<file path="src/rtl/rr_arbiter4_if.sv">
// Handshake bundle between four producers, the round-robin arbiter and one consumer.
// Latency: none (wires only); the arbiter defines all timing.
// Backpressure: out_ready from the consumer stalls captures; req_ready acknowledges producers.
// Ports: req_valid/req_data/req_ready (producer side), out_* (consumer side),
//        grant_sel (captured index this cycle), busy (mirror of out_valid).
interface rr_arbiter4_if #(
  parameter int WIDTH = 16
);
  logic [3:0]         req_valid;
  logic [4*WIDTH-1:0] req_data;
  logic [3:0]         req_ready;
  logic               out_valid;
  logic [WIDTH-1:0]   out_data;
  logic [1:0]         out_src;
  logic               out_ready;
  logic [1:0]         grant_sel;
  logic               busy;

  // Arbiter side.
  modport master (
    input  req_valid, req_data, out_ready,
    output req_ready, out_valid, out_data, out_src, grant_sel, busy
  );

  // Producer/consumer (environment) side.
  modport slave (
    output req_valid, req_data, out_ready,
    input  req_ready, out_valid, out_data, out_src, grant_sel, busy
  );
endinterface

</file>
<file path="src/rtl/rr_arbiter4.sv">
// Four-way round-robin arbiter feeding a single registered output word.
// Latency: req_ready is combinational (0 cycles); captured word appears on out_* 1 cycle later.
// Backpressure: while out_valid && !out_ready the word is held and no requester is acknowledged.
// Ports: clk, rst (async active-high); bus (rr_arbiter4_if.master) carries the
//        request, acknowledge, output and status signals.
module rr_arbiter4 #(
  parameter int WIDTH = 16
) (
  input  logic           clk,
  input  logic           rst,
  rr_arbiter4_if.master  bus
);

  typedef enum logic {
    IDLE = 1'b0,
    SEND = 1'b1
  } state_e;

  state_e             state_q, state_d;
  logic [1:0]         ptr_q, ptr_d;
  logic [WIDTH-1:0]   out_data_q, out_data_d;
  logic [1:0]         out_src_q, out_src_d;
  logic               out_valid_q, out_valid_d;

  logic               handshake;
  logic               cap;
  logic [1:0]         start;
  logic [1:0]         idx;
  logic [1:0]         win;
  logic [3:0]         req_ready_c;
  logic [1:0]         grant_sel_c;

  always_ff @(posedge clk or posedge rst) begin
    if (rst) begin
      state_q     <= IDLE;
      ptr_q       <= 2'd0;
      out_data_q  <= '0;
      out_src_q   <= 2'd0;
      out_valid_q <= 1'b0;
    end else begin
      state_q     <= state_d;
      ptr_q       <= ptr_d;
      out_data_q  <= out_data_d;
      out_src_q   <= out_src_d;
      out_valid_q <= out_valid_d;
    end
  end

  always_comb begin
    state_d     = state_q;
    ptr_d       = ptr_q;
    out_data_d  = out_data_q;
    out_src_d   = out_src_q;
    out_valid_d = out_valid_q;
    idx         = 2'd0;
    win         = 2'd0;

    handshake = (state_q == SEND) && bus.out_ready;
    // On a handshake the search starts just past the word leaving, so the
    // reload in the same cycle already sees the rotated priority.
    start = handshake ? (out_src_q + 2'd1) : ptr_q;

    // Scan from lowest priority to highest so the last hit is the winner.
    for (int i = 3; i >= 0; i--) begin
      idx = start + 2'(i);
      if (bus.req_valid[idx]) win = idx;
    end

    // rst gating keeps the acknowledge quiet while the registers are held,
    // so no producer believes a word was taken during reset.
    cap = !rst && (|bus.req_valid) && ((state_q == IDLE) || handshake);

    req_ready_c = cap ? (4'b0001 << win) : 4'b0000;
    grant_sel_c = cap ? win : 2'd0;

    if (handshake) begin
      ptr_d = out_src_q + 2'd1;
    end

    if (cap) begin
      state_d     = SEND;
      out_data_d  = bus.req_data[int'(win)*WIDTH +: WIDTH];
      out_src_d   = win;
      out_valid_d = 1'b1;
    end else if (handshake) begin
      state_d     = IDLE;
      out_valid_d = 1'b0;
    end
  end

  assign bus.req_ready = req_ready_c;
  assign bus.grant_sel = grant_sel_c;
  assign bus.out_valid = out_valid_q;
  assign bus.out_data  = out_data_q;
  assign bus.out_src   = out_src_q;
  assign bus.busy      = out_valid_q;

endmodule
</file>
<file path="src/flat_wrapper.sv">
// flat-port wrapper written by rule: the top's interface ports become plain ports
module rr_arbiter4_flat 
#(
  parameter int WIDTH = 16
)
  (clk, rst, bus_req_valid, bus_req_data, bus_out_ready, bus_req_ready, bus_out_valid, bus_out_data, bus_out_src, bus_grant_sel, bus_busy);
  rr_arbiter4_if #(.WIDTH(WIDTH)) bus_i ();
  input  logic clk;
  input  logic rst;
  input wire logic [$bits(bus_i.req_valid)-1:0] bus_req_valid;
  input wire logic [$bits(bus_i.req_data)-1:0] bus_req_data;
  input wire logic [$bits(bus_i.out_ready)-1:0] bus_out_ready;
  output wire logic [$bits(bus_i.req_ready)-1:0] bus_req_ready;
  output wire logic [$bits(bus_i.out_valid)-1:0] bus_out_valid;
  output wire logic [$bits(bus_i.out_data)-1:0] bus_out_data;
  output wire logic [$bits(bus_i.out_src)-1:0] bus_out_src;
  output wire logic [$bits(bus_i.grant_sel)-1:0] bus_grant_sel;
  output wire logic [$bits(bus_i.busy)-1:0] bus_busy;
  assign bus_i.req_valid = bus_req_valid;
  assign bus_i.req_data = bus_req_data;
  assign bus_i.out_ready = bus_out_ready;
  assign bus_req_ready = bus_i.req_ready;
  assign bus_out_valid = bus_i.out_valid;
  assign bus_out_data = bus_i.out_data;
  assign bus_out_src = bus_i.out_src;
  assign bus_grant_sel = bus_i.grant_sel;
  assign bus_busy = bus_i.busy;
  rr_arbiter4 #(.WIDTH(WIDTH)) u_core (.clk(clk), .rst(rst), .bus(bus_i));
endmodule
</file>
<file path="config.mk">
export PLATFORM = asap7
export DESIGN_NAME = rr_arbiter4_flat
export DESIGN_NICKNAME = d
export VERILOG_FILES = /design/src/rtl/rr_arbiter4_if.sv /design/src/rtl/rr_arbiter4.sv /design/src/flat_wrapper.sv
export SDC_FILE = /design/constraint.sdc
export NUM_CORES = 1
export LEC_CHECK = 0
export ABC_AREA = 1
export BUFFER_PORTS_ARGS = -buffer_cell BUFx2_ASAP7_75t_R
export CAP_MARGIN = 20
export CORE_MARGIN = 0.75
export CORE_UTILIZATION = 40
export CORNER = BC
export CTS_CLUSTER_DIAMETER = 30
export CTS_CLUSTER_SIZE = 12
export DETAILED_ROUTE_END_ITERATION = 16
export GPL_ROUTABILITY_DRIVEN = 0
export PLACE_DENSITY = 0.74
export SLEW_MARGIN = 10
export SYNTH_ARGS = -nofsm -noshare
export SYNTH_HDL_FRONTEND = slang
export SYNTH_SLANG_ARGS = --single-unit
</file>
<file path="constraint.sdc">
# times in ps, capacitances in fF
create_clock -name clk -period 310 [get_ports clk]
set_clock_uncertainty 15 [all_clocks]
set_input_delay 62 -clock clk [delete_from_list [all_inputs] [get_ports clk]]
set_output_delay 62 -clock clk [all_outputs]
set_load 3 [all_outputs]
</file>
### Yosys cells after proc, flatten, opt, wreduce, memory -nomap -nowiden

Cells that the tools add are included.
Widths: inputs -> output; s select.

* add/sub/neg operators: 4
* multipliers: 0
* div/mod/pow operators: 0
* magnitude comparators: 4
* equality and inequality tests: 0
* shift-type cells: 2
* muxes and demuxes: 17
* bitwise gates (word level): 1
* reductions and logical operators: 7

Operator list (count)
* $shiftx 64x7->16: 1
* $lt 2x3->1 const B: 4
* $mux 2: 6
* $bmux 1 s2: 4
* $mux 1: 6
* $add 2x1->2 const B: 2
* $add 2x2->2 const B: 2
* $mux 4: 1
* $reduce_or 4->1: 1
* $shl 1x2->4 const A: 1
* $logic_and 1x1->1: 3
* $reduce_bool 2->1: 1
* $logic_not 1->1: 1
* $logic_or 1x1->1: 1
* $not 1->1: 1

* flip-flop bits (word level): 21
* bits in latches: 0
* RAM bits: 0
* ROM bits: 0
* bits of input ports: 71
* output and inout bits: 26
* logic and storage cells: 39
* memories: 0

### Depth between registers and ports, before layout

Gate-level depths: netlist of run 1.

* word-level depth: 11
* depth in mapped cells: 14
* gate-level depth less buffers: 12

### Worst setup path after synthesis of run 1

No wires, ideal clock.

* path kind: in2out
* start point: in bus_out_ready
* end point: out bus_req_ready[0]
* data arrival time: 269.4 ps
* data required time: 233.0 ps
* setup slack: -36.4 ps
* stages on the path: 11
* buffers on the path: 1
* cells stage by stage: INVx2 -> OAI21x1 -> NAND2x1 -> NOR2x1 -> OAI21x1 -> NAND2x1 -> OAI21x1 -> NOR2x2 -> NOR2x2 -> BUFx6f -> AND3x1

* longest elaborated chain between the ends: 11
* elaborated cells between the ends (all ways): 21
* those cells by class: 3 x add/sub; 1 x shift; 14 x mux; 3 x reduce/logical

RTL lines
* start: declaration: RTL line flat_wrapper.sv:12 `input wire logic [$bits(bus_i.out_ready)-1:0] bus_out_ready;`
* $logic_and 1x1->1 *: RTL line rr_arbiter4.sv:58 `handshake = (state_q == SEND) && bus.out_ready;`
* $mux 2: RTL line rr_arbiter4.sv:61 `start = handshake ? (out_src_q + 2'd1) : ptr_q;`
* $add 2x2->2: RTL line rr_arbiter4.sv:65 `idx = start + 2'(i);`
* $bmux 1 s2: RTL line rr_arbiter4.sv:66 `if (bus.req_valid[idx]) win = idx;`
* $mux 1 (not written as such): RTL line rr_arbiter4.sv:66
* $mux 2 (4 in a row): RTL line rr_arbiter4.sv:66
* $shl 1x2->4: RTL line rr_arbiter4.sv:73 `req_ready_c = cap ? (4'b0001 << win) : 4'b0000;`
* $mux 4 *: RTL line rr_arbiter4.sv:73
* end: declaration: RTL line flat_wrapper.sv:13 `output wire logic [$bits(bus_i.req_ready)-1:0] bus_req_ready;`

Mark *: on every way between the ends. The rest lies on a longest branch, timed or not. The select of a mux whose other input is x is not followed.

==> flow_summary.ini, run 1 <==
[run_status]
status = finished, violations left
violations_in_the_final_reports = setup timing

[worst_setup_path]
critical-path-top-delay-family = simple AND/OR/NAND/NOR gates
cp_slowest_cell = DFFASRHQNx1_ASAP7_75t_R
worst-endpoint-arrival_ps = 284
worst_path_most_repeated_cell = NOR2x2_ASAP7_75t_R
worstPathBufferInverterCount = 4
timing.critical_path.fanout_max = 5
critPathMaxStageDelay_ps = 47
critical_path.startpoint_type = flop
critical_path.cell_chain = BUFx3 > INVx4 > BUFx6f > NAND3x2 > NAND2x2 > NOR2x1 > OAI21x1 > NAND2x1 > OAI21x1 > NOR2x2 > NOR2x2 > NOR2x2 > AND2x2 > BUFx6f
timing.setup.critical_path_class = flop to output pin
critical_path_required_ps = 233
worst_setup_ep_type = output pin

[pwr]
vdd_ir_drop_max_uv = 9440
static-leakage-power_nw = 25.1
power_per_cell_area_nw_per_um2 = 29800

[die]
die_height_um = 10.7
die_w_um = 10.7
area_of_the_die_um2 = 115
floorplan.io_pins = 97
rows = 33
core-area_um2 = 81.8
start_util = 0.417

[grt]
global_route.peak_usage_layer = M2
groute.layer.m2.usage = 0.199
grt_remaining_overflow = 0
pin_count_of_the_biggest_net_entering_global_routing = 33
vias_in_the_first_global_route = 3164
globalRouteTotalUtil = 0.0915
grt_pass1_wl_mm = 1.35
grtUsagem4 = 0.0237
m3_usage = 0.191

[finish]
layout.cells.most_common = BUFx2_ASAP7_75t_R
post_route_cells_drive_above_1_share = 0.400
fillers = 466
finalInstanceArea_um2 = 47.9
fin_nets = 520
areaGrowthSynthToFinish_pct = 40.4
n_antenna_cell = 0
most-common-layout-cells = BUFx2_ASAP7_75t_R, INVx1_ASAP7_75t_R, AOI21x1_ASAP7_75t_R, OAI21x1_ASAP7_75t_R, BUFx3_ASAP7_75t_R

[synthesis]
asyncSetResetFlopFracSynth = 1.00
mean_instance_size_in_the_synthesized_netlist_um2 = 0.110
synth-warning-count = 1
synthDistinctLibCells = 22
synthesis.area_um2 = 34.1
yosysSeqAreaShare = 0.234
syn_inst = 309
dominantRegCellSynth = DFFASRHQNx1_ASAP7_75t_R
yosys-top-cells-area = AOI21x1_ASAP7_75t_R, DFFASRHQNx1_ASAP7_75t_R, OAI21x1_ASAP7_75t_R
ys_seq_elements = 21
yosysTopAreaCell = AOI21x1_ASAP7_75t_R
yosys.area.top_type_share = 0.257

[drt]
vias = 3120
drcViolationCount = 0
detail_route.iter0.violations = 30
drt.antenna.violating_nets = 0
detail_route.wirelength_um = 831
viasPerCell = 6.07
drt_first_pass_iters = 4
wl_per_cell_um = 1.62

[min_path]
hold_path.class = input port to flop

[timing]
setup_viol = 6
post-route-period-util = 1.17
worst_max_slew_pin_slew_ps = 135
slew-limit-headroom = 0.578
period_minus_slack_ps = 361
max_fclk_ghz = 2.77
rsz0062_at_grt = yes
final_hold_viol_count = 0
fin_hold_ws_ps = 26.4
slew_violations = 0
setup_slack_ps = -51.3

[cts]
htreeDepth = 1
tritoncts.num_buffers = 3
tritoncts = done
clk_pin_slew_ps = 30
cts_max_path_buffers = 2
cts_num_sinks = 21
clock_tree.root_cell = BUFx2_ASAP7_75t_R
cts_hold_repair.buffers = 0
insertion_delay_ps = 36

[placed_design]
placement.cell_area_um2 = 45.7
buffer_ports.inserted = 96
place_hpwl_um = 660

[flow_run]
maxCapViolCount = 0
==> area by class of cell <==
| class | count | area (µm²) | area share |
|---|---|---|---|
| timing repair buffer | 133 | 11.2 | 0.235 |
| clock buffer | 4 | 0.452 | 0.00945 |
| tap | 66 | 1.92 | 0.0402 |
| sequential | 21 | 7.96 | 0.166 |
| tie | 21 | 0.919 | 0.0192 |
| inverter | 80 | 3.60 | 0.0753 |
| multi-input combinational | 189 | 21.8 | 0.455 |
==> where the power goes <==
part / switching [mW] / total [mW] / leakage (nW) / internal (mW)
Clock: 0.0362 / 0.0713 / 0.359 / 0.0352
Sequential: 0.0215 / 0.198 / 2.53 / 0.176
Combinational: 0.689 / 1.15 / 22.2 / 0.466
Total: 0.747 / 1.42 / 25.1 / 0.677
==> tightest hold or removal path: stages <==
cell                 delay, ps
BUFx2_ASAP7_75t_R           11
AOI21x1_ASAP7_75t_R          7
AO21x1_ASAP7_75t_R          13
==> cells in the mapped netlist, types with 3 or more instances <==
master	instances
INVx1_ASAP7_75t_R	77
AOI21x1_ASAP7_75t_R	75
OAI21x1_ASAP7_75t_R	44
NOR2x1_ASAP7_75t_R	23
DFFASRHQNx1_ASAP7_75t_R	21
OA21x2_ASAP7_75t_R	20
BUFx2_ASAP7_75t_R	12
NAND2x1_ASAP7_75t_R	7
AO21x1_ASAP7_75t_R	4
AND2x2_ASAP7_75t_R	3
AND3x1_ASAP7_75t_R	3
BUFx3_ASAP7_75t_R	3
NAND3x1_ASAP7_75t_R	3
NOR2x2_ASAP7_75t_R	3
==> final timing paths <==
kind                                               from                       to  slack, ps  cells past startpoint
worst min register to register  u_core.bus.out_data[13]  u_core.bus.out_data[13]         34                      3
worst max register to register          u_core.bus.busy   u_core.bus.out_data[4]          1                     14
worst min-delay path                                rst          u_core.bus.busy         26                      3
worst max-delay path                    u_core.bus.busy         bus_req_ready[1]        -51                     14
min in group asynchronous                           rst          u_core.bus.busy         40                      2
max in group asynchronous                           rst  u_core.bus.out_data[15]        215                      2
==> kinds of logic after synthesis <==
logic type / count (synthesis) / synth area share
buf+inv: 98 / 0.150
flops: 21 / 0.234
compound gates: 143 / 0.478
xor+xnor: 2 / 0.00941
simple gates: 44 / 0.128
other cells: 1 / 0.00128
==> repair_timing <==
item                       4_1_cts  5_1_grt
gates resized for setup         19       10
setup endpoints to repair       22       22
setup buffers                    5        5
pin swaps                        8       10
==> sequential cells by signal, indices dropped and copies added, names as in the netlist <==
| signal | cells |
|---|---|
| u_core.bus.out_src | 2 |
| u_core.bus.out_data | 16 |
| u_core.ptr_q | 2 |
| u_core.bus.busy | 1 |
==> per-stage QoR <==
stage / power [mW] / util / cells / setup TNS, ps / setup WS, ps
final: 1.42 / 0.585 / 514 / -289 / -51.3
after floorplan: 1.07 / - / 329 / -88.4 / -23.4
after detailed placement: 1.28 / 0.559 / 502 / -528 / -37.9
after CTS: 1.38 / 0.576 / 510 / -267 / -48.3
after global placement: 1.27 / 0.559 / 502 / -414 / -31.1
after global routing: 1.48 / 0.585 / 514 / -435 / -63.7
==> metal layers <==
layer | routed length (µm) | share of wire
M3 | 419 | 0.50
M4 | 80 | 0.096
M7 | 0 | 0
M2 | 281 | 0.34
M6 | 0 | 0
M5 | 49 | 0.059
Note: power is estimated with default switching activity, not from simulation.
==> run 2: changes to the inputs <==
Settings changed: CORE_UTILIZATION 40 to 35, PLACE_DENSITY 0.74 to 0.67.
==> run 2 against run 1 <==
The flow still finishes with violations (setup timing). Power decreased by 2.9%. Combinational power about the same. Sequential cell count unchanged. First-iteration DRC count increased by 93%. Global-route usage decreased by 0.99 points. Fmax increased by 1.9%. Wire length decreased by 2.5%. Largest cell class unchanged. Sequential share of layout area increased by 0.19 points. Critical path depth decreased by 3. Setup slack improved by 6.9 ps. Non-clock buffer count decreased by 6. Clock power decreased by 3.5%.
==> flow_summary.ini, run 2 (synthesized netlist as in run 1, its figures left out) <==
[min_path]
hold_path_end = u_core.bus.busy
hold_start = rst
hold_path.class = input port to flop
hold-path-cell-count = 3

[grt]
vias_in_the_first_global_route = 3034
grt_remaining_overflow = 0
groute.layer.m2.usage = 0.173
globalRouteTotalUtil = 0.0815
pin_count_of_the_biggest_net_entering_global_routing = 33
global_route.peak_usage_layer = M2
grtUsagem4 = 0.0313
grt_pass1_wl_mm = 1.35
m3_usage = 0.169

[pwr]
power_switching_share = 0.528
switchingPower_mw = 0.730
static-leakage-power_nw = 24.3
pwr-share-seq = 0.143
comb_power_frac = 0.808
power_per_cell_area_nw_per_um2 = 29200
vdd_ir_drop_max_uv = 7770
total_internal_power_mw = 0.653
part_of_the_power_in_the_clock_network = 0.050

[placed_design]
place_hpwl_um = 667
dp.cells = 507
buffer_ports.inserted = 96
dp_slack_ps = -41.8

[die]
area_of_the_die_um2 = 129
start_util = 0.357
core-area_um2 = 95.5
rows = 36
die_height_um = 11.4
die_w_um = 11.4
floorplan.io_pins = 97

[flow_run]
maxCapViolCount = 0

[worst_setup_path]
timing.critical_path.fanout_max = 5
timing.setup.critical_path_class = flop to output pin
rr_worst_depth = 11
r2r_start = u_core.bus.out_src[0]
crit-reg2reg-capture = u_core.bus.out_data[5]
reg2reg_setup_slack_ps = 3
critical_path_required_ps = 233
critical_path.startpoint_type = flop
worst-endpoint-arrival_ps = 277
worst_setup_ep_type = output pin

[timing]
max_fclk_ghz = 2.82
post-route-period-util = 1.14
final_hold_viol_count = 0
setup_slack_ps = -44.4
slew-limit-headroom = 0.589
period_minus_slack_ps = 354
setup_viol = 6
rsz0062_at_grt = yes
slew_violations = 0
worst_max_slew_pin_slew_ps = 131

[finish]
largest_register_ff_count = 16
fin_nets = 514
post_route_cells_drive_above_1_share = 0.387
post_layout_nonfiller_instances = 514
layout.cells.most_common = BUFx2_ASAP7_75t_R
n_antenna_cell = 0
areaGrowthSynthToFinish_pct = 38.9
most-common-layout-cells = BUFx2_ASAP7_75t_R, INVx1_ASAP7_75t_R, AOI21x1_ASAP7_75t_R, OAI21x1_ASAP7_75t_R

[drt]
vias = 3025
viasPerCell = 5.89
drt_first_pass_iters = 2
wl_per_cell_um = 1.58
drcViolationCount = 0
detail_route.iter0.violations = 58
drt.antenna.violating_nets = 0
detail_route.wirelength_um = 810

[cts]
htreeDepth = 1
clock_tree.root_cell = BUFx2_ASAP7_75t_R
cts_max_path_buffers = 2
cts_num_sinks = 21
tritoncts = done
insertion_delay_ps = 35
cts_hold_repair.buffers = 0
clk_pin_slew_ps = 27
tritoncts.num_buffers = 3

[run_status]
status = finished, violations left
violations_in_the_final_reports = setup timing
run 2: cell types whose count changed in the layout (fill, tap and decap cells not counted), moves of 2 or more:
cell / change
AND2x2_ASAP7_75t_R: -2
BUFx6f_ASAP7_75t_R: -3
BUFx3_ASAP7_75t_R: -3
AND2x4_ASAP7_75t_R: +2
run 2: power by group through the flow:
stage	Sequential (mW)	Clock (mW)	Combinational (mW)
6_report	0.197	0.0688	1.12
5_1_grt	0.200	0.0733	1.17
4_1_cts	0.198	0.0705	1.12
3_5_place_dp	0.201	0	1.07
3_3_place_gp	0.201	0	1.06
2_1_floorplan	0.201	0	0.873
run 2: worst max path at each step:
stage                          startpoint               end  depth (start not counted)
floorplan           u_core.bus.out_src[0]  bus_req_ready[0]                         11
global placement            bus_out_ready  bus_req_ready[1]                         12
detailed placement          bus_out_ready  bus_req_ready[1]                         14
CTS                 u_core.bus.out_src[0]  bus_req_ready[1]                         11
global route              u_core.bus.busy  bus_req_ready[1]                         13
finish              u_core.bus.out_src[0]  bus_req_ready[3]                         11
run 2: final cells by class:
cell class / instances / area, µm²
clock buffer: 4 / 0.452
tie: 21 / 0.919
multi-input combinational: 189 / 21.7
tap: 72 / 2.10
fill: 537 / 48.2
sequential: 21 / 7.96
timing repair buffer: 127 / 10.5
inverter: 80 / 3.62
run 2: through the flow:
step           TNS (ps)  cell area, µm²   util  total power [mW]  hold WS [ps]
3_3_place_gp       -569            45.8  0.479              1.26          32.9
6_report           -241            47.3  0.495              1.38          27.9
2_1_floorplan     -88.4            35.6      -              1.07          36.9
5_1_grt            -317            47.3  0.495              1.44          27.7
3_5_place_dp       -623            45.8  0.479              1.27          33.1
4_1_cts            -256            47.2  0.494              1.39          27.0
run 2: metal layers:
metal | vias to the layer above | share of wire | wire length (µm)
M4 | 54 | 0.10 | 85
M2 | 1588 | 0.35 | 285
M7 | - | 0 | 0
M3 | 164 | 0.50 | 404
M1 | 1219 | - | -
M6 | 0 | 0 | 0
M5 | 0 | 0.043 | 35
run 2: worst max-delay path: stages, from the launching register on:
cell and delay, ps:
DFFASRHQNx1_ASAP7_75t_R 58, XNOR2x2_ASAP7_75t_R 31, OAI21x1_ASAP7_75t_R 21, NOR2x1_ASAP7_75t_R 16, OAI21x1_ASAP7_75t_R 16, BUFx6f_ASAP7_75t_R 16
NAND3x1_ASAP7_75t_R 8, AOI21x1_ASAP7_75t_R 15, NOR2x2_ASAP7_75t_R 17, NOR2x2_ASAP7_75t_R 14, AND2x4_ASAP7_75t_R 15, BUFx6f_ASAP7_75t_R 12
run 2: timing repair:
item                       in CTS  in global routing
setup buffers                   3                  1
resized for setup              20                  6
setup endpoints to repair      11                 22
pin swaps                       8                  7
gates cloned                    0                  0
